This design was run with modified .lib files in place of the original ASAP7 PDK's. Gate delays, capacitances and power were changed (see the excerpt below), so these are not the results of the original ASAP7. The PDK's .lef, .gds and wire RC files are unchanged.

File: config.mk
export PLATFORM = asap7
export DESIGN_NAME = dmem_arbiter
export DESIGN_NICKNAME = d
export VERILOG_FILES = /design/src/rtl/dmem_arbiter.sv
export SDC_FILE = /design/constraint.sdc
export NUM_CORES = 1
export LEC_CHECK = 0
export BUFFER_PORTS_ARGS = -buffer_cell BUFx4_ASAP7_75t_R
export CELL_PAD_IN_SITES_DETAIL_PLACEMENT = 0
export CELL_PAD_IN_SITES_GLOBAL_PLACEMENT = 1
export CORE_MARGIN = 1
export CORE_UTILIZATION = 23
export CORNER = TC
export CTS_CLUSTER_SIZE = 24
export DETAILED_ROUTE_END_ITERATION = 16
export PLACE_DENSITY_LB_ADDON = 0.1
export SYNTH_ARGS = -nofsm -noshare
export SYNTH_HDL_FRONTEND = slang
export SYNTH_SLANG_ARGS = --single-unit
export TC_NLDM_LIB_FILES = /design/modified/asap7sc7p5t_AO_RVT_TT_nldm_211120.lib /design/modified/asap7sc7p5t_INVBUF_RVT_TT_nldm_220122.lib /design/modified/asap7sc7p5t_OA_RVT_TT_nldm_211120.lib /design/modified/asap7sc7p5t_SIMPLE_RVT_TT_nldm_211120.lib /design/modified/asap7sc7p5t_SEQ_RVT_TT_nldm_220123.lib
File: constraint.sdc
# times in ps, capacitances in fF
create_clock -name clk -period 240 [get_ports clk]
set_clock_uncertainty 20 [all_clocks]
set_input_delay 24 -clock clk [delete_from_list [all_inputs] [get_ports clk]]
set_output_delay 24 -clock clk [all_outputs]
set_load 10 [all_outputs]
File: src/rtl/dmem_arbiter.sv
// dmem_arbiter
//   Shares a single-port synchronous data RAM (one-cycle read latency)
//   between the pipeline MEM-stage port and a debug/loader port.
//   Generates the CPU stall, returns read data with a valid strobe, and
//   runs a halt handshake that drains the CPU before debug owns the RAM.
//
// Ports
//   clk, rst_n                       clock, async active-low reset
//   cpu_req/we/addr/wdata            CPU access request (held until granted)
//   cpu_stall                        CPU request pending and not granted
//   cpu_rdata/cpu_rvalid             CPU load return (cycle after grant)
//   dbg_req/we/addr/wdata            debug access request
//   dbg_gnt                          debug request accepted this cycle
//   dbg_rdata/dbg_rvalid             debug load return (cycle after grant)
//   dbg_halt / dbg_halted            halt request level / CPU excluded
//   ram_addr/ram_data/ram_wren       RAM drive
//   ram_q                            RAM read data
module dmem_arbiter #(
    parameter int ADDR_W       = 8,
    parameter int DATA_W       = 32,
    parameter int STARVE_LIMIT = 4
) (
    input  logic              clk,
    input  logic              rst_n,
    input  logic              cpu_req,
    input  logic              cpu_we,
    input  logic [ADDR_W-1:0] cpu_addr,
    input  logic [DATA_W-1:0] cpu_wdata,
    output logic              cpu_stall,
    output logic [DATA_W-1:0] cpu_rdata,
    output logic              cpu_rvalid,
    input  logic              dbg_req,
    input  logic              dbg_we,
    input  logic [ADDR_W-1:0] dbg_addr,
    input  logic [DATA_W-1:0] dbg_wdata,
    output logic              dbg_gnt,
    output logic [DATA_W-1:0] dbg_rdata,
    output logic              dbg_rvalid,
    input  logic              dbg_halt,
    output logic              dbg_halted,
    output logic [ADDR_W-1:0] ram_addr,
    output logic [DATA_W-1:0] ram_data,
    output logic              ram_wren,
    input  logic [DATA_W-1:0] ram_q
);

    typedef enum logic [1:0] {ST_RUN, ST_DRAIN, ST_HALTED} state_t;
    typedef enum logic [1:0] {OWN_NONE, OWN_CPU, OWN_DBG} owner_t;

    localparam logic [3:0] LIMIT = 4'(STARVE_LIMIT);

    state_t     r_state, w_state_nxt;
    owner_t     r_rd_owner, w_owner_nxt;
    logic [3:0] r_starve;
    logic       w_dbg_grant, w_cpu_grant;

    // Grants are gated by rst_n so nothing reaches the RAM while reset is held.
    always_comb begin
        w_dbg_grant = rst_n && dbg_req &&
                      (r_state != ST_RUN || r_starve == LIMIT || !cpu_req);
        w_cpu_grant = rst_n && cpu_req && r_state == ST_RUN && !w_dbg_grant;
    end

    always_comb begin
        ram_addr = '0;
        ram_data = '0;
        ram_wren = 1'b0;
        if (w_dbg_grant) begin
            ram_addr = dbg_addr;
            ram_data = dbg_wdata;
            ram_wren = dbg_we;
        end else if (w_cpu_grant) begin
            ram_addr = cpu_addr;
            ram_data = cpu_wdata;
            ram_wren = cpu_we;
        end
    end

    always_comb begin
        w_owner_nxt = OWN_NONE;
        if (w_cpu_grant && !cpu_we)      w_owner_nxt = OWN_CPU;
        else if (w_dbg_grant && !dbg_we) w_owner_nxt = OWN_DBG;
    end

    // CPU is never granted outside RUN, so any CPU load still in flight on
    // entering DRAIN returns during the first DRAIN cycle; HALTED follows
    // as soon as no CPU load will be outstanding in the next cycle.
    always_comb begin
        w_state_nxt = r_state;
        case (r_state)
            ST_RUN:    if (dbg_halt) w_state_nxt = ST_DRAIN;
            ST_DRAIN:  if (!dbg_halt)                  w_state_nxt = ST_RUN;
                       else if (w_owner_nxt != OWN_CPU) w_state_nxt = ST_HALTED;
            ST_HALTED: if (!dbg_halt) w_state_nxt = ST_RUN;
            default:   w_state_nxt = ST_RUN;
        endcase
    end

    always_ff @(posedge clk or negedge rst_n) begin
        if (!rst_n) begin
            r_state    <= ST_RUN;
            r_rd_owner <= OWN_NONE;
            r_starve   <= '0;
        end else begin
            r_state    <= w_state_nxt;
            r_rd_owner <= w_owner_nxt;
            if (dbg_req && !w_dbg_grant)
                r_starve <= (r_starve == LIMIT) ? r_starve : r_starve + 4'd1;
            else
                r_starve <= '0;
        end
    end

    assign cpu_stall  = cpu_req && !w_cpu_grant;
    assign dbg_gnt    = w_dbg_grant;
    assign cpu_rdata  = ram_q;
    assign dbg_rdata  = ram_q;
    assign cpu_rvalid = (r_rd_owner == OWN_CPU);
    assign dbg_rvalid = (r_rd_owner == OWN_DBG);
    assign dbg_halted = (r_state == ST_HALTED);

endmodule

File: asap7_excerpts/config.mk
# Excerpt of asap7/config.mk
# A value set with ?= is a default, which the design's own settings replace.
export DONT_USE_CELLS          = *x1p*_ASAP7* *xp*_ASAP7*
export DONT_USE_CELLS          += SDF* ICG*
export IO_PLACER_H             ?= M4
export IO_PLACER_V             ?= M5
export PLACE_DENSITY ?= 0.60
export MIN_ROUTING_LAYER       ?= M2
export MIN_CLK_ROUTING_LAYER   ?= M4
export MAX_ROUTING_LAYER       ?= M7
File: asap7_excerpts/tech.lef
# Excerpt of asap7/lef/asap7_tech_1x_201209.lef
LAYER M1
  TYPE ROUTING ;
  DIRECTION VERTICAL ;
  PITCH 0.036 ;
  WIDTH 0.018 ;
END M1
LAYER M2
  TYPE ROUTING ;
  DIRECTION HORIZONTAL ;
  WIDTH 0.018 ;
  PITCH 0.045 0.036 ;
END M2
LAYER M3
  TYPE ROUTING ;
  DIRECTION VERTICAL ;
  PITCH 0.036 ;
  WIDTH 0.018 ;
END M3
LAYER M4
  TYPE ROUTING ;
  DIRECTION HORIZONTAL ;
  PITCH 0.048 ;
  WIDTH 0.024 ;
END M4
LAYER M5
  TYPE ROUTING ;
  DIRECTION VERTICAL ;
  PITCH 0.048 ;
  WIDTH 0.024 ;
END M5
LAYER M6
  TYPE ROUTING ;
  DIRECTION HORIZONTAL ;
  PITCH 0.064 ;
  WIDTH 0.032 ;
END M6
LAYER M7
  TYPE ROUTING ;
  DIRECTION VERTICAL ;
  PITCH 0.064 ;
  WIDTH 0.032 ;
  TYPE ROUTING ;
  DIRECTION VERTICAL ;
END M7
# Excerpt of asap7/lef/asap7sc7p5t_28_R_1x_220121a.lef
SITE asap7sc7p5t
  CLASS CORE ;
  SIZE 0.054 BY 0.270 ;
END asap7sc7p5t
File: asap7_excerpts/setRC.tcl
# Excerpt of asap7/setRC.tcl
# Resistance in kohm and capacitance in fF, per um of wire. Final timing uses extracted values instead.
set_layer_rc -layer M2 -resistance 4.62311E-02 -capacitance 1.84542E-01
set_layer_rc -layer M3 -resistance 3.63251E-02 -capacitance 1.53955E-01
set_layer_rc -layer M4 -resistance 2.03083E-02 -capacitance 1.89434E-01
set_layer_rc -layer M5 -resistance 1.93005E-02 -capacitance 1.71593E-01
set_layer_rc -layer M6 -resistance 1.18619E-02 -capacitance 1.76146E-01
set_layer_rc -layer M7 -resistance 1.25311E-02 -capacitance 1.47030E-01
set_wire_rc -signal -resistance 3.23151E-02 -capacitance 1.73323E-01
set_wire_rc -clock -resistance 5.13971E-02 -capacitance 1.44549E-01
File: asap7_excerpts/modified/cells.lib
/* modified .lib: these are not the original PDK's values */
/* An excerpt, not the whole library; the values are the modified ones that the flow read. It holds,
   for a selection of cell families, the type with the most total area after synthesis of run 1. It
   also covers part of the worst setup path after layout of run 1. Delay tables are given for some
   arcs of that path, cut to the rows and columns near its slews and loads. Where several tables fit
   an arc's edges, the slowest sets its delay; tables that set no delay on this path are left out.
   The other tables are samples, cut to their first index points. All files have the units and
   conditions of the first. Other cells, attributes and tables are omitted. */
/* /design/modified/asap7sc7p5t_AO_RVT_TT_nldm_211120.lib (modified) */
library (asap7sc7p5t_AO_RVT_TT_nldm_211120) {
  delay_model : table_lookup;
  capacitive_load_unit (1,ff);
  leakage_power_unit : "1pW";
  time_unit : "1ps";
  voltage_unit : "1V";
  input_threshold_pct_fall : 50;
  input_threshold_pct_rise : 50;
  nom_voltage : 0.7;
  output_threshold_pct_fall : 50;
  output_threshold_pct_rise : 50;
  slew_lower_threshold_pct_fall : 10;
  slew_lower_threshold_pct_rise : 10;
  slew_upper_threshold_pct_fall : 90;
  slew_upper_threshold_pct_rise : 90;
  lu_table_template (delay_template_7x7_x1) {
    variable_1 : input_net_transition;
    variable_2 : total_output_net_capacitance;
  }
  cell (AO31x2_ASAP7_75t_R) {
    area : 0.23328;
    leakage_power () {
      value : 162.598;
    }
    pin (Y) {
      direction : output;
      function : "(A1 * A2 * A3) + (B)";
      max_capacitance : 92.16;
      timing () {
        related_pin : "B";
        timing_sense : positive_unate;
        timing_type : combinational;
        when : "(A1 * A2 * !A3)";
        cell_rise (delay_template_7x7_x1) {
          index_1 ("10, 20");
          index_2 ("2.88, 5.76, 11.52");
          values ( \
            "27.4978, 33.8678, 45.3728", \
            "30.6794, 37.1217, 48.6247" \
          );
        }
      }
    }
    pin (A1) {
      direction : input;
      capacitance : 0.985728;
    }
    pin (A2) {
      direction : input;
      capacitance : 0.917537;
    }
    pin (A3) {
      direction : input;
      capacitance : 0.908379;
    }
    pin (B) {
      direction : input;
      capacitance : 0.81148;
    }
  }
}
/* /design/modified/asap7sc7p5t_INVBUF_RVT_TT_nldm_220122.lib (modified) */
library (asap7sc7p5t_INVBUF_RVT_TT_nldm_211120) {
  lu_table_template (delay_template_7x7_x1) {
    variable_1 : input_net_transition;
    variable_2 : total_output_net_capacitance;
  }
  power_lut_template (power_template_7x7_x1) {
    variable_1 : input_transition_time;
    variable_2 : total_output_net_capacitance;
  }
  cell (BUFx2_ASAP7_75t_R) {
    area : 0.0729;
    leakage_power () {
      value : 84.5841;
    }
    pin (Y) {
      direction : output;
      function : "A";
      max_capacitance : 92.16;
      internal_power () {
        related_pin : "A";
        rise_power (power_template_7x7_x1) {
          index_1 ("5, 10");
          index_2 ("1.44, 2.88");
          values ( \
            "0.224193, 0.234914", \
            "0.219491, 0.229322" \
          );
        }
      }
    }
    pin (A) {
      direction : input;
      capacitance : 0.566336;
    }
  }
  cell (BUFx6f_ASAP7_75t_R) {
    area : 0.1458;
    pin (Y) {
      direction : output;
      function : "A";
      max_capacitance : 184.32;
      timing () {
        related_pin : "A";
        timing_sense : positive_unate;
        timing_type : combinational;
        cell_rise (delay_template_7x7_x1) {
          index_1 ("10, 20, 40, 80");
          index_2 ("5.76, 11.52, 23.04");
          values ( \
            "18.2713, 22.4021, 30.1104", \
            "21.4682, 25.5819, 33.2832", \
            "26.375, 30.5339, 38.2737", \
            "33.081, 37.3122, 45.062" \
          );
        }
      }
    }
    pin (A) {
      direction : input;
      capacitance : 1.27504;
    }
  }
  cell (INVx1_ASAP7_75t_R) {
    area : 0.04374;
    leakage_power () {
      value : 31.7185;
    }
    pin (Y) {
      direction : output;
      function : "!A";
      max_capacitance : 46.08;
      timing () {
        related_pin : "A";
        timing_sense : negative_unate;
        timing_type : combinational;
        cell_rise (delay_template_7x7_x1) {
          index_1 ("5, 10");
          index_2 ("0.72, 1.44");
          values ( \
            "3.72986, 5.31428", \
            "4.69765, 6.27259" \
          );
        }
      }
    }
    pin (A) {
      direction : input;
      capacitance : 0.551736;
    }
  }
}
/* /design/modified/asap7sc7p5t_OA_RVT_TT_nldm_211120.lib (modified) */
library (asap7sc7p5t_OA_RVT_TT_nldm_211120) {
  lu_table_template (delay_template_7x7_x1) {
    variable_1 : input_net_transition;
    variable_2 : total_output_net_capacitance;
  }
  power_lut_template (power_template_7x7_x1) {
    variable_1 : input_transition_time;
    variable_2 : total_output_net_capacitance;
  }
  cell (OA21x2_ASAP7_75t_R) {
    area : 0.10206;
    leakage_power () {
      value : 133.367;
    }
    pin (Y) {
      direction : output;
      function : "(A1 * B) + (A2 * B)";
      max_capacitance : 92.16;
      timing () {
        related_pin : "A2";
        timing_sense : positive_unate;
        timing_type : combinational;
        cell_rise (delay_template_7x7_x1) {
          index_1 ("10, 20");
          index_2 ("1.44, 2.88, 5.76");
          values ( \
            "20.2022, 23.5821, 29.4333", \
            "23.075, 26.4858, 32.3313" \
          );
        }
      }
      internal_power () {
        related_pin : "B";
        when : "(!A1 * A2)";
        rise_power (power_template_7x7_x1) {
          index_1 ("5, 10");
          index_2 ("1.44, 2.88");
          values ( \
            "0.242001, 0.253696", \
            "0.236842, 0.248184" \
          );
        }
      }
    }
    pin (A1) {
      direction : input;
      capacitance : 0.687808;
    }
    pin (A2) {
      direction : input;
      capacitance : 0.725265;
    }
    pin (B) {
      direction : input;
      capacitance : 0.710091;
    }
  }
}
/* /design/modified/asap7sc7p5t_SIMPLE_RVT_TT_nldm_211120.lib (modified) */
library (asap7sc7p5t_SIMPLE_RVT_TT_nldm_211120) {
  lu_table_template (delay_template_7x7_x1) {
    variable_1 : input_net_transition;
    variable_2 : total_output_net_capacitance;
  }
  power_lut_template (power_template_7x7_x1) {
    variable_1 : input_transition_time;
    variable_2 : total_output_net_capacitance;
  }
  cell (AND3x1_ASAP7_75t_R) {
    area : 0.08748;
    leakage_power () {
      value : 74.5624;
    }
    pin (Y) {
      direction : output;
      function : "(A * B * C)";
      max_capacitance : 46.08;
      timing () {
        related_pin : "C";
        timing_sense : positive_unate;
        timing_type : combinational;
        cell_rise (delay_template_7x7_x1) {
          index_1 ("10, 20, 40");
          index_2 ("0.72, 1.44");
          values ( \
            "19.4275, 22.4214", \
            "20.8286, 23.8146", \
            "23.1502, 26.2094" \
          );
        }
      }
      internal_power () {
        related_pin : "C";
        rise_power (power_template_7x7_x1) {
          index_1 ("5, 10");
          index_2 ("0.72, 1.44");
          values ( \
            "0.110572, 0.115396", \
            "0.106936, 0.111538" \
          );
        }
      }
    }
    pin (A) {
      direction : input;
      capacitance : 0.648731;
    }
    pin (B) {
      direction : input;
      capacitance : 0.608317;
    }
    pin (C) {
      direction : input;
      capacitance : 0.607519;
    }
  }
  cell (NAND3x1_ASAP7_75t_R) {
    area : 0.16038;
    leakage_power () {
      value : 101.778;
    }
    pin (Y) {
      direction : output;
      function : "(!A) + (!B) + (!C)";
      max_capacitance : 46.08;
      timing () {
        related_pin : "B";
        timing_sense : negative_unate;
        timing_type : combinational;
        cell_rise (delay_template_7x7_x1) {
          index_1 ("20, 40");
          index_2 ("0.72, 1.44");
          values ( \
            "12.2788, 14.4179", \
            "16.5234, 19.2314" \
          );
        }
      }
    }
    pin (A) {
      direction : input;
      capacitance : 1.13835;
    }
    pin (B) {
      direction : input;
      capacitance : 1.10909;
    }
    pin (C) {
      direction : input;
      capacitance : 1.06304;
    }
  }
  cell (NOR2x1_ASAP7_75t_R) {
    area : 0.08748;
    leakage_power () {
      value : 55.8027;
    }
    pin (Y) {
      direction : output;
      function : "(!A * !B)";
      max_capacitance : 46.08;
      timing () {
        related_pin : "A";
        timing_sense : negative_unate;
        timing_type : combinational;
        cell_rise (delay_template_7x7_x1) {
          index_1 ("5, 10, 20");
          index_2 ("0.72, 1.44, 2.88");
          values ( \
            "7.21701, 9.39869, 13.6966", \
            "8.38622, 10.5851, 14.9054", \
            "10.2426, 12.6894, 17.0329" \
          );
        }
      }
    }
    pin (A) {
      direction : input;
      capacitance : 0.921251;
    }
    pin (B) {
      direction : input;
      capacitance : 0.935806;
    }
  }
  cell (OR5x1_ASAP7_75t_R) {
    area : 0.11664;
    leakage_power () {
      value : 40.7157;
    }
    pin (Y) {
      direction : output;
      function : "(A) + (B) + (C) + (D) + (E)";
      max_capacitance : 46.08;
      timing () {
        related_pin : "A";
        timing_sense : positive_unate;
        timing_type : combinational;
        cell_rise (delay_template_7x7_x1) {
          index_1 ("5, 10");
          index_2 ("0.72, 1.44, 2.88");
          values ( \
            "10.9173, 13.0535, 16.9768", \
            "12.0601, 14.1794, 18.0912" \
          );
        }
      }
    }
    pin (A) {
      direction : input;
      capacitance : 0.480495;
    }
    pin (B) {
      direction : input;
      capacitance : 0.43679;
    }
    pin (C) {
      direction : input;
      capacitance : 0.435246;
    }
    pin (D) {
      direction : input;
      capacitance : 0.435831;
    }
    pin (E) {
      direction : input;
      capacitance : 0.470528;
    }
  }
  cell (TIEHIx1_ASAP7_75t_R) {
    area : 0.04374;
    leakage_power () {
      value : 0.455953;
    }
    pin (H) {
      direction : output;
      function : "1";
    }
  }
  cell (XNOR2x2_ASAP7_75t_R) {
    area : 0.16038;
    leakage_power () {
      value : 122.999;
    }
    pin (Y) {
      direction : output;
      function : "(A * B) + (!A * !B)";
      max_capacitance : 92.16;
      timing () {
        related_pin : "A";
        timing_sense : positive_unate;
        timing_type : combinational;
        when : "B";
        cell_rise (delay_template_7x7_x1) {
          index_1 ("5, 10");
          index_2 ("1.44, 2.88, 5.76");
          values ( \
            "12.5127, 14.6244, 18.2508", \
            "13.1724, 15.2839, 18.911" \
          );
        }
      }
    }
    pin (A) {
      direction : input;
      capacitance : 0.933749;
    }
    pin (B) {
      direction : input;
      capacitance : 0.902734;
    }
  }
}
/* /design/modified/asap7sc7p5t_SEQ_RVT_TT_nldm_220123.lib (modified) */
library (asap7sc7p5t_SEQ_RVT_TT_nldm_220123) {
  lu_table_template (delay_template_7x7) {
    variable_1 : input_net_transition;
    variable_2 : total_output_net_capacitance;
  }
  cell (DFFASRHQNx1_ASAP7_75t_R) {
    area : 0.37908;
    leakage_power () {
      value : 204.874;
    }
    pin (QN) {
      direction : output;
      function : "IQN";
      max_capacitance : 46.08;
      timing () {
        related_pin : "CLK";
        timing_sense : non_unate;
        timing_type : rising_edge;
        cell_fall (delay_template_7x7) {
          index_1 ("5, 10, 20");
          index_2 ("1.44, 2.88");
          values ( \
            "53.4824, 61.8388", \
            "55.0693, 63.4298", \
            "58.1595, 66.5217" \
          );
        }
      }
    }
    pin (CLK) {
      direction : input;
      capacitance : 0.476786;
    }
    pin (D) {
      direction : input;
      capacitance : 0.578529;
    }
    pin (RESETN) {
      direction : input;
      capacitance : 0.761984;
    }
    pin (SETN) {
      direction : input;
      capacitance : 1.11183;
    }
    ff (IQN,IQNN) {
      clear : "!SETN";
      clocked_on : "CLK";
      next_state : "!D";
      preset : "!RESETN";
    }
  }
}
# results with the modified .lib
Yosys cells after proc, flatten, opt, wreduce, memory -nomap -nowiden

Cells that the tools add are included.

Add/subtract/negate cells: 1
Multipliers: 0
Div/mod/pow operators: 0
$lt $le $gt $ge: 0
Equal/unequal tests: 10
Shifts and indexed selects: 0
Multiplexer cells: 15
Bitwise operators: 0
Reduce and logical (&&, ||, !) cells: 19

Operators with widths:

| cell                | count |
|---|---|
| $mux 32             | 2 |
| $mux 8              | 2 |
| $mux 2              | 6 |
| $logic_and 1x1->1   | 9 |
| $mux 4              | 2 |
| $ne 2x2->1 const B  | 3 |
| $pmux 2 s3          | 1 |
| $logic_not 1->1     | 5 |
| $add 4x1->4 const B | 1 |
| $eq 2x1->1 const B  | 2 |
| $eq 2x2->1 const B  | 2 |
| $eq 4x3->1 const B  | 1 |
| $ne 3x3->1 const B  | 1 |
| $reduce_and 3->1    | 1 |
| $logic_not 2->1     | 1 |
| $logic_or 1x1->1    | 2 |
| $mux 1              | 2 |
| $ne 2x1->1 const B  | 1 |
| $reduce_bool 2->1   | 1 |

Bits in registers: 8
Latch bits: 0
RAM bits: 0
Bits in read-only memories: 0
Input bits: 119
Output and inout port bits: 110
Memories kept: 0

Logic depth before layout (Yosys ltp)

Gate-level depths: netlist of run 1.

Depth in word-level cells: 12
Depth in mapped cells: 7
Mapped depth without buffers: 4

Worst setup path before layout of run 1

OpenSTA, ideal clock, no wires.

Kind: reg2out
Start: register r_state[0]
End: output ram_data[22]
Arrival time: 207.8 ps
Required time: 196.0 ps
Slack: -11.8 ps
Cell stages (with the launch flop): 6
Path buffers: 1
Cells stage by stage: DFFASRHQNx1 NAND3x1 AO31x2 BUFx2 AND3x1 OA21x2

Word-level cells in the longest chain between the ends: 8

Ends and longest elaborated chain:

| what                          | line | source |
|---|---|---|
| from (decl)                   | 52   | `state_t r_state, w_state_nxt;` |
| from (signal assigned)        | 105  | `r_state <= w_state_nxt;` |
| $reduce_bool 2->1             | 60   | `(r_state != ST_RUN \|\| r_starve == LIMIT \|\| !cpu_req);` |
| $logic_or 1x1->1 (2 in a row) | 60   |  |
| $logic_and 1x1->1             | 59   | `w_dbg_grant = rst_n && dbg_req &&` |
| $logic_not 1->1               | 61   | `w_cpu_grant = rst_n && cpu_req && r_state == ST_RUN && !w_dbg_grant;` |
| $logic_and 1x1->1             | 61   |  |
| $mux 32                       | 72   | `end else if (w_cpu_grant) begin` |
| $mux 32 *                     | 68   | `if (w_dbg_grant) begin` |
| to (decl)                     | 42   | `output logic [DATA_W-1:0] ram_data,` |

Every way passes the cells marked *; elsewhere a longest branch is shown, timed or not.

Worst setup path in the final report of run 1

Start: register r_state[0]
End: output ram_data[26]

Same word-level chain as after synthesis.

Use of the excerpt's cells after synthesis of run 1

Cells by type:

| cell             | count | area (um^2) |
|---|---|---|
| AND3x1           | 87    | 7.611 |
| BUFx2            | 81    | 5.905 |
| OA21x2           | 44    | 4.491 |
| DFFASRHQNx1      | 8     | 3.033 |
| BUFx6f           | 6     | 0.875 |
| INVx1            | 9     | 0.394 |
| AO31x2           | 1     | 0.233 |
| NOR2x1           | 2     | 0.175 |
| NAND3x1          | 1     | 0.160 |
| XNOR2x2          | 1     | 0.160 |
| OR5x1            | 1     | 0.117 |
| TIEHIx1          | 1     | 0.044 |
| other types (10) | 15    | 1.414 |
| all cells        | 257   | 24.611 |

Slew, load and delay along the final worst setup path of run 1

With extracted wires. A load is pins plus wire; the timer also models wire resistance, so a delay can differ from the table's value at that load.

Kind: reg2out
Clock arrival at the launching flip-flop: 35.7 ps

Arc by arc:

| cell        | arc       | edge in and out | wire delay to the input (ps) | slew at the input (ps) | fanout | load capacitance (fF) | cell delay (ps) | arrival at the output (ps) |
|---|---|---|---|---|---|---|---|---|
| DFFASRHQNx1 | CLK -> QN | rise -> fall    | 0.0                          | 14.3                   | 3      | 2.68                  | 63.4            | 99.1 |
| NAND3x1     | B -> Y    | fall -> rise    | 0.4                          | 34.3                   | 1      | 1.11                  | 16.7            | 116.2 |
| AO31x2      | B -> Y    | rise -> rise    | 0.1                          | 16.5                   | 4      | 5.52                  | 35.2            | 151.6 |
| BUFx6f      | A -> Y    | rise -> rise    | 0.2                          | 29.9                   | 14     | 11.29                 | 26.6            | 178.4 |
| AND3x1      | C -> Y    | rise -> rise    | 3.0                          | 23.8                   | 1      | 0.77                  | 21.5            | 202.8 |
| OA21x2      | A2 -> Y   | rise -> rise    | 0.1                          | 11.9                   | 1      | 1.41                  | 20.6            | 223.5 |
| BUFx6f      | A -> Y    | rise -> rise    | 0.1                          | 12.8                   | 1      | 10.20                 | 21.9            | 245.5 |

Arrival time: 246.5 ps
Required time: 196.0 ps
Slack: -50.5 ps

# results with the modified .lib
==> results of run 1 <==
==> per-stage QoR <==
stage,hold slack [ps],std cells
after floorplan,-15.5,264
after global routing,2.67,420
after global placement,28.3,404
after CTS,3.62,419
final,3.77,420
after detailed placement,28.3,404
==> flip-flops by register name (all words and copies together), names as in the netlist <==
| name | cells |
|---|---|
| r_state | 2 |
| r_starve | 4 |
| r_rd_owner | 2 |
==> kinds of logic after synthesis <==
family | synth area share
AO/OA/AOI/OAI | 0.200
XOR/XNOR | 0.0130
buffers and inverters | 0.297
flip-flops | 0.123
other | 0.00178
AND/OR/NAND/NOR | 0.364
==> synthesized netlist by cell type (all sizes together) (2+ instances only) <==
cell type	count	share of area
INV	10	0.018
AND3	87	0.31
AND2	6	0.021
NOR2	2	0.0071
DFFASRHQN	8	0.12
BUF	88	0.28
OA21	44	0.18
==> power by group through the flow <==
stage | logic [W] | registers, W | clock network [W]
2_1_floorplan | 0.000250 | 0.0000484 | 0
3_3_place_gp | 0.000262 | 0.0000479 | 0
3_5_place_dp | 0.000261 | 0.0000479 | 0
4_1_cts | 0.000288 | 0.0000468 | 0.0000292
5_1_grt | 0.000297 | 0.0000471 | 0.0000310
6_report | 0.000289 | 0.0000469 | 0.0000289
==> critical path: stages, from the launching register on <==
cell and delay [ps]:
DFFASRHQNx1 63, NAND3x1 17, AO31x2 35, BUFx6f 27, AND3x1 21, OA21x2 21
BUFx6f 22
==> path summary, 6_finish.rpt <==
kind,from,endpoint,slack (ps),depth (start not counted)
min in group asynchronous,rst_n,r_rd_owner[0]$_DFF_PN0_,28,2
min reg2reg,r_state[1]$_DFFE_PN0P_,r_state[0]$_DFFE_PN0P_,58,2
max,r_state[0]$_DFFE_PN0P_,ram_data[26],-50,6
max reg2reg,r_starve[1]$_DFFE_PN0P_,r_starve[2]$_DFFE_PN0P_,13,6
max in group asynchronous,rst_n,r_starve[1]$_DFFE_PN0P_,146,2
min,cpu_we,r_rd_owner[0]$_DFF_PN0_,4,4
==> area by class of cell <==
cell class,instances,area (um^2)
repair buffers,165,18.7
clock buffers,3,0.219
inverters,10,0.452
tie cells,8,0.350
flip-flops and latches,8,3.03
well taps,76,2.22
fillers,573,66.5
multi-input cells,150,14.3
==> metal layers <==
metal / vias to the layer above / part of all wire
M1: 982 / -
M5: 32 / 0.12
M2: 1202 / 0.36
M7: - / 0
M6: 0 / 0.0036
M3: 180 / 0.43
M4: 148 / 0.090
==> what timing repair did <==
action,4_1_cts,5_1_grt
hold buffers,4,0
setup buffers,7,0
endpoints found under the setup margin,43,44
pin swaps,1,3
resized for setup,90,4
gates cloned,1,1
hold endpoints to repair,6,0
==> out/results.ini, run 1 <==
[timing]
period_share=1.21
rsz0062_at_grt=yes
finalHoldViolations=0
worst_pin_slew_ps=114
fin_ws_ps=-50.5
layout_min_cycle_time_ps=290
finalMaxSlewViolations=0
finalSetupTns_ps=-2071
setup_viol=43
max-slew-margin-rel=0.643
max_freq_mhz=3440

[setup_path]
critPathKind=reg2out
worstPathArrival_ps=246
critical_path_required_ps=196
start_kind=flop
path_max_fanout=14
cp-end-kind=output pin

[power_and_ir_drop]
swShare=0.390
total_power_w=0.000365
seqPwrFrac=0.129
net-switching-power_w=0.000142
static-leakage-power_nw=29.7
clkPwrFrac=0.079
max-vdd-ir-drop_uv=2060
power.density_mw_per_mm2=9280
p_comb_frac=0.792
p_int_w=0.000222

[run_status]
violations=negative setup slack
outcome=complete, but fails checks

[global_routing]
grt_pass1_vias=2396
grt_use_total=0.0618
top_usage_layer=M2
m4_usage=0.0177
grt_use_m3=0.113
grt_max_degree=48
grt_pass1_wl_mm=1.23
overflow=0
use_m2=0.135

[layout]
final_common_cell=BUFx4
most-common-layout-cells=88 x BUFx4, 87 x AND3x1, 52 x BUFx6f, 44 x OA21x2, 19 x BUFx3
syn_to_final_growth_pct=59.7
post-route-util=0.371
fin_nets=465
drive_above_1_share=0.651
final_design_area_no_fill_um2=39.3
n_antenna_cell=0

[floorplan]
dieArea_um2=152
die_w_um=12.3
coreArea_um2=106
row_count=38
die_y_um=12.3
initial_core_util=0.233
boundaryPins=229

[clock_network]
numCtsBuffers=3
clk_pin_slew_ps=14
cts_tree=built
clock-root-buffer=BUFx2
clock-sinks=8
clkLatencyLatePin_ps=36
htree_levels=1
clock_path_buffers=2

[place]
io_buffer_count=132
gp_congestion=0.503
dpl_cell_area_um2=36.0
place_hpwl_um=615
dp_worst_setup_slack_ps=-17.4

[logic_synthesis]
synth_seq_cells=8
ys_types=22
ys.flop_type=DFFASRHQNx1
async_flop_share=1.00
netlist_area_um2=24.6
syn_avg_cell_area_um2=0.0958
synth_seq_area_share=0.123
synthCells=257
ys_warn_count=1

[route]
routed_wl_um=840
detail-route-antenna-nets=0
routedWlPerCell_um=2.00
vias=2544
drc=0
dr.pass1.iters=3
wl_m4_um=76
m2Wirelength_um=304
wl_m3_um=358
detail_route.vias_per_cell=6.06
drtIter0Drc=37

[min_path]
hold_path_class=in2reg

[flow_run]
max-cap-violations=0

Power figures use the tool's default switching activity.
==> run 2: changes to the inputs <==
Settings changed: ABC_AREA set to 1, CORE_UTILIZATION 23 to 25, CTS_CLUSTER_DIAMETER set to 40.
# results with the modified .lib
==> run 2 against run 1 <==
Net effect: the flow still finishes with violations (negative setup slack); die area is 2.7% higher; critical path depth is 3 higher; count of clock-buffer cells in the layout stayed put; sequential power is 3% higher; via count is 8.8% lower; cell count is 2.9% higher; sequential cell count stayed put; first-iteration DRC count is 2.7% lower; critical endpoint is now ram_addr[6]; highest routed layer unchanged.
==> out/results.ini, run 2 <==
[timing]
worst_pin_slew_ps=42.9  ; -71.2 ps
whs_ps=0.939  ; -2.83 ps
fin_ws_ps=-30.8  ; +19.6 ps
rsz0062_at_grt=yes
layout_min_cycle_time_ps=271  ; -19.6 ps
max-slew-margin-rel=0.866  ; +0.223
period_share=1.13  ; -0.0817
max_freq_mhz=3690  ; +7.2%
finalMaxSlewViolations=0  ; unchanged
finalHoldViolations=0  ; unchanged
setup_viol=43  ; unchanged

[logic_synthesis]
synth_most_common_cell=NAND2x1
synth_seq_cells=8  ; unchanged
ys_warn_count=1  ; unchanged
netlist_area_um2=27.6  ; +12%
ys_types=20  ; -9.1%
yosysTopAreaCellShare=0.273  ; -0.0367
yosys-top-cells-count=86 x NAND2x1, 64 x BUFx2, 46 x NAND3x1
ys.flop_type=DFFASRHQNx1
synth_seq_area_share=0.110  ; -0.0133
synthCells=255  ; -0.78%
synth_area_leaders=NAND2x1 27%, NAND3x1 27%, BUFx2 17%
syn_avg_cell_area_um2=0.108  ; +13%
async_flop_share=1.00  ; unchanged
yosys.area.top_type=NAND2x1

[floorplan]
row_count=38  ; unchanged
boundaryPins=229  ; unchanged
coreArea_um2=107  ; +1.6%
die_y_um=12.5  ; +1.3%
die_w_um=12.5  ; +1.3%
initial_core_util=0.257  ; +0.0242
dieArea_um2=156  ; +2.7%

[setup_path]
critPathKind=reg2out
path_buf_inv=3  ; +1
worstPathArrival_ps=227  ; -20 ps
cp_slowest_cell=DFFASRHQNx1
slowest_delay_ps=62  ; about the same
path_max_fanout=8  ; -6
cp-end-kind=output pin
critPathTopFamily=simple AND/OR/NAND/NOR gates
start_kind=flop
worstPathCellList=NAND2x2 > NOR2x2 > NAND2x2 > NAND2x2 > INVx5 > BUFx12f > NAND2x1 > NAND2x1 > BUFx6f
critical_path_required_ps=196  ; about the same
worst_path_most_repeated_cell=NAND2x2

[layout]
instances_no_fill=432  ; +2.9%
syn_to_final_growth_pct=63.9
fin_nets=477  ; +2.6%
largest-register=r_starve
n_antenna_cell=0  ; unchanged
post-route-util=0.421  ; +0.0495
top_regs=r_starve: 4 flops, r_rd_owner: 2 flops, r_state: 2 flops
final_common_cell=BUFx4
most-common-layout-cells=89 x BUFx4, 67 x NAND2x1, 50 x BUFx6f, 46 x NAND3x1, 24 x NAND2x2
drive_above_1_share=0.573  ; -0.0781
n_fill_cell=584  ; +1.9%
largest_reg_flops=4  ; unchanged

[power_and_ir_drop]
static-leakage-power_nw=33.9  ; +14%
max-vdd-ir-drop_uv=2130  ; +3.6%
power.density_mw_per_mm2=7980  ; -14%

[clock_network]
clk_pin_slew_ps=14  ; about the same
clock-root-buffer=BUFx2
numCtsBuffers=3  ; unchanged
htree_levels=1  ; unchanged
clkLatencyLatePin_ps=36  ; about the same
clock-sinks=8  ; unchanged
clock_path_buffers=2  ; unchanged
cts_tree=built

[global_routing]
grt_pass1_wl_mm=1.12  ; -8.6%
grt_pass1_vias=2423  ; +1.1%
grt_max_degree=13  ; -73%
overflow=0  ; unchanged
grt_use_total=0.0559  ; -0.00587

[place]
gp_congestion=0.537  ; +6.6%
dp_worst_setup_slack_ps=-3.32  ; +14.1 ps
io_buffer_count=132  ; unchanged
place_hpwl_um=612  ; -0.41%
dp.cells=416  ; +3.0%

[route]
detail-route-antenna-nets=0  ; unchanged
drc=0  ; unchanged
dr.pass1.iters=4  ; +1
vias=2320  ; -8.8%
detail_route.vias_per_cell=5.37  ; -11%
drtIter0Drc=36  ; -2.7%
routedWlPerCell_um=1.70  ; -15%
routed_wl_um=736  ; -12%

[min_path]
hold_path_class=in2async

[run_status]
outcome=complete, but fails checks
violations=negative setup slack

[flow_run]
max-cap-violations=0  ; unchanged

run 2: worst min-delay path, cell delays in order:
cell,delay [ps]
BUFx2,13
BUFx4,25
BUFx3,21
run 2: worst paths after layout:
kind | slack [ps] | cells past startpoint | end | start
worst max-delay path | -31 | 9 | ram_addr[6] | r_state[0]$_DFFE_PN0P_
worst min-delay path | 0.9 | 3 | r_starve[1]$_DFFE_PN0P_ | rst_n
worst max register to register | 19 | 9 | r_starve[2]$_DFFE_PN0P_ | r_starve[1]$_DFFE_PN0P_
worst min register to register | 43 | 2 | r_state[1]$_DFFE_PN0P_ | r_state[1]$_DFFE_PN0P_
max in group asynchronous | 181 | 3 | r_state[0]$_DFFE_PN0P_ | rst_n
min in group clk | 3 | 5 | r_rd_owner[1]$_DFF_PN0_ | dbg_we
run 2: cell type report:
class	count	area, um^2	share of cell area
timing repair buffer	167	20.2	0.446
inverter	17	0.816	0.0180
sequential	8	3.03	0.0670
timing repair inverter	1	0.0729	0.00161
tie	8	0.350	0.00773
clock buffer	3	0.219	0.00483
tap	76	2.22	0.0490
multi-input combinational	152	18.3	0.405
run 2: per-stage QoR:
stage               total power (W)  area [um^2]  TNS (ps)
floorplan                  0.000272         27.9     -2.06
global placement           0.000290         39.5     -18.1
detailed placement         0.000290         39.5     -82.4
CTS                        0.000357         44.3     -1294
global route               0.000371         45.2     -1671
finish                     0.000361         45.2     -1204
run 2: power by group:
part	total, W	switching, W	internal [W]
clock	0.0000291	0.0000127	0.0000165
combinational	0.000284	0.000138	0.000146
sequential	0.0000481	0.00000212	0.0000459
run 2: repair_timing:
action / CTS / global route
setup buffers: 1 / 0
gates resized for setup: 118 / 16
gates cloned: 3 / 3
setup endpoints to repair: 43 / 43
hold buffers: 6 / 0
pin swaps: 17 / 17
endpoints found under the hold margin: 16 / 0
run 2: per-layer routing:
layer | up-vias | GRT usage | routed length (um)
M7 | - | 0 | 0
M6 | 0 | 0.00456 | 3
M5 | 26 | 0.0304 | 84
M4 | 151 | 0.0203 | 69
M3 | 149 | 0.114 | 336
M2 | 1081 | 0.107 | 241
M1 | 913 | - | -
run 2: logic make-up (layout without fill, tap and decap cells):
family / after synthesis / count (layout) / share of synthesized area
and+or+nand+nor: 148 / 149 / 0.603
xor gates and xnor gates: 2 / 2 / 0.0116
buffers and inverters: 95 / 188 / 0.269
other: 1 / 8 / 0.00158
AOI/OAI and AO/OA: 1 / 1 / 0.00423
DFF: 8 / 8 / 0.110
==> run 3: changes to the inputs <==
Settings changed: CORE_MARGIN 1 to 1.2.
# results with the modified .lib
==> run 3 against run 2 <==
Net effect: the run still ends with negative setup slack unresolved; power is 0.81% lower; critical path depth stayed put; combinational power is 1% lower; wire length is 5.4% higher; sequential power hardly changed; register-to-register slack better by 5 ps; largest power group unchanged; die area is 6.5% higher; non-clock buffer count is 3 lower; final area is 1.5% lower.
==> out/results.ini, run 3 (synthesis results as in run 2) <==
[timing]
finalHoldViolations=0  ; unchanged
worst_pin_slew_ps=40.4  ; -2.46 ps
max-slew-margin-rel=0.874  ; +0.00768
layout_min_cycle_time_ps=274  ; +3.23 ps
fin_ws_ps=-34.1  ; -3.23 ps
setup_viol=43  ; unchanged
rsz0062_at_grt=yes
whs_ps=1.48  ; +0.545 ps
max_freq_mhz=3650  ; -1.2%
finalMaxSlewViolations=0  ; unchanged
period_share=1.14  ; +0.0135

[setup_path]
critPathKind=reg2out
worst_path_most_repeated_cell=NAND2x2
worstPathCellList=NAND2x2 > NOR2x2 > NAND2x2 > NAND2x2 > INVx5 > BUFx12f > NAND2x1 > NAND2x1 > BUFx6f
path_max_fanout=8  ; unchanged
path_buf_inv=3  ; unchanged
critical_path_required_ps=196  ; about the same
cp_num_cells=9  ; unchanged
start_kind=flop
worstPathArrival_ps=230  ; +3 ps
critPathTopFamily=simple AND/OR/NAND/NOR gates
cp_slowest_cell=DFFASRHQNx1
cp-end-kind=output pin
rr_worst_depth=9  ; unchanged
slowest_delay_ps=63  ; about the same

[clock_network]
numCtsBuffers=3  ; unchanged
cts_tree=built
clock-sinks=8  ; unchanged
clkLatencyLatePin_ps=36  ; about the same
clock_path_buffers=2  ; unchanged
htree_levels=1  ; unchanged
clk_pin_slew_ps=15  ; about the same
clock-root-buffer=BUFx2

[layout]
largest_reg_flops=4  ; unchanged
regArea_um2=3.03  ; unchanged
multi_input_area_um2=18.0  ; -2.0%
n_fill_cell=572  ; -2.1%
syn_to_final_growth_pct=61.4
n_antenna_cell=0  ; unchanged
final_common_cell=BUFx4
top_regs=r_starve: 4 flops, r_rd_owner: 2 flops, r_state: 2 flops
most-common-layout-cells=89 x BUFx4, 73 x NAND2x1, 51 x BUFx6f, 45 x NAND3x1, 17 x NAND2x2
drive_above_1_share=0.553  ; -0.0203
final_design_area_no_fill_um2=44.5  ; -1.5%
instances_no_fill=427  ; -1.2%
post-route-util=0.417  ; -0.00436
fin_nets=472  ; -1.0%
largest-register=r_starve

[global_routing]
grt_pass1_wl_mm=1.16  ; +3.7%
grt_use_total=0.0551  ; -0.000733
grt_pass1_vias=2348  ; -3.1%
overflow=0  ; unchanged
grt_max_degree=18  ; +5

[min_path]
hold_path_class=in2async

[floorplan]
row_count=38  ; unchanged
die_w_um=12.9  ; +3.2%
initial_core_util=0.258  ; +0.00133
coreArea_um2=107  ; -0.52%
boundaryPins=229  ; unchanged
die_y_um=12.9  ; +3.2%
dieArea_um2=167  ; +6.5%

[run_status]
outcome=complete, but fails checks
violations=negative setup slack

[flow_run]
max-cap-violations=0  ; unchanged

[route]
routedWlPerCell_um=1.82  ; +6.7%
dr.pass1.iters=3  ; -1
detail-route-antenna-nets=0  ; unchanged
vias=2259  ; -2.6%
drtIter0Drc=35  ; -2.8%
detail_route.vias_per_cell=5.29  ; -1.5%
drc=0  ; unchanged
routed_wl_um=776  ; +5.4%

[power_and_ir_drop]
static-leakage-power_nw=33.2  ; -2.1%
swShare=0.422  ; about the same
clkPwrFrac=0.083  ; +0.002
p_comb_frac=0.783  ; -0.003
net-switching-power_w=0.000151  ; -0.89%
total_power_w=0.000358  ; -0.81%
p_int_w=0.000207  ; -0.75%
seqPwrFrac=0.134  ; about the same
power.density_mw_per_mm2=8040  ; +0.75%
max-vdd-ir-drop_uv=1950  ; -8.3%

[place]
gp_congestion=0.527  ; -1.8%
place_hpwl_um=661  ; +8.0%
dpl_cell_area_um2=39.3  ; -0.59%
io_buffer_count=132  ; unchanged
dp.cells=412  ; -0.96%

## run 3: repair_timing
item	in CTS	in global routing
resized for setup	112	11
pin swaps	3	13
hold endpoints to repair	16	0
endpoints found under the setup margin	43	43
hold buffers	6	0
gates cloned	3	0
setup buffers	2	1
## run 3: final timing paths
kind,end,start,slack [ps]
hold reg to reg,r_state[1]$_DFFE_PN0P_,r_state[0]$_DFFE_PN0P_,43
setup / recovery,ram_data[18],r_state[1]$_DFFE_PN0P_,-34
max in group asynchronous,r_rd_owner[0]$_DFF_PN0_,rst_n,181
hold / removal,r_state[0]$_DFFE_PN0P_,rst_n,1
min in group clk,r_rd_owner[1]$_DFF_PN0_,dbg_we,3
setup reg to reg,r_starve[3]$_DFFE_PN0P_,r_starve[1]$_DFFE_PN0P_,24
## run 3: cell type report
cell class / count / share of cell area
Inverter: 17 / 0.0183
Clock buffer: 3 / 0.00491
Timing Repair Buffer: 164 / 0.447
Tie cell: 8 / 0.00786
Multi-Input combinational cell: 151 / 0.404
Tap cell: 76 / 0.0498
Sequential cell: 8 / 0.0681
## run 3: power by group through the flow
stage | registers (W) | logic [W] | clock network, W
2_1_floorplan | 0.0000495 | 0.000222 | 0
3_3_place_gp | 0.0000490 | 0.000240 | 0
3_5_place_dp | 0.0000489 | 0.000240 | 0
4_1_cts | 0.0000480 | 0.000277 | 0.0000301
5_1_grt | 0.0000482 | 0.000289 | 0.0000316
6_report | 0.0000480 | 0.000280 | 0.0000296
## run 3: per-stage QoR
step | setup WS [ps] | TNS [ps]
6_report | -34.1 | -1348
5_1_grt | -44.0 | -1780
4_1_cts | -32.6 | -1361
3_5_place_dp | 1.46 | 0
3_3_place_gp | 0.327 | 0
2_1_floorplan | -2.06 | -2.06
## run 3: routing by layer
metal,track usage,vias up,wire [um]
M1,-,901,-
M4,0.0230,156,82
M3,0.0985,165,323
M5,0.0513,21,135
M2,0.100,1016,232
M7,0,-,0
M6,0.00301,0,2
## run 3: worst reg2reg max path: cells and delay by family, from the launching register on
family / cells / stage delay, ps
buffers and inverters: 4 / 65
flip-flops: 1 / 58
AND/OR/NAND/NOR: 5 / 58
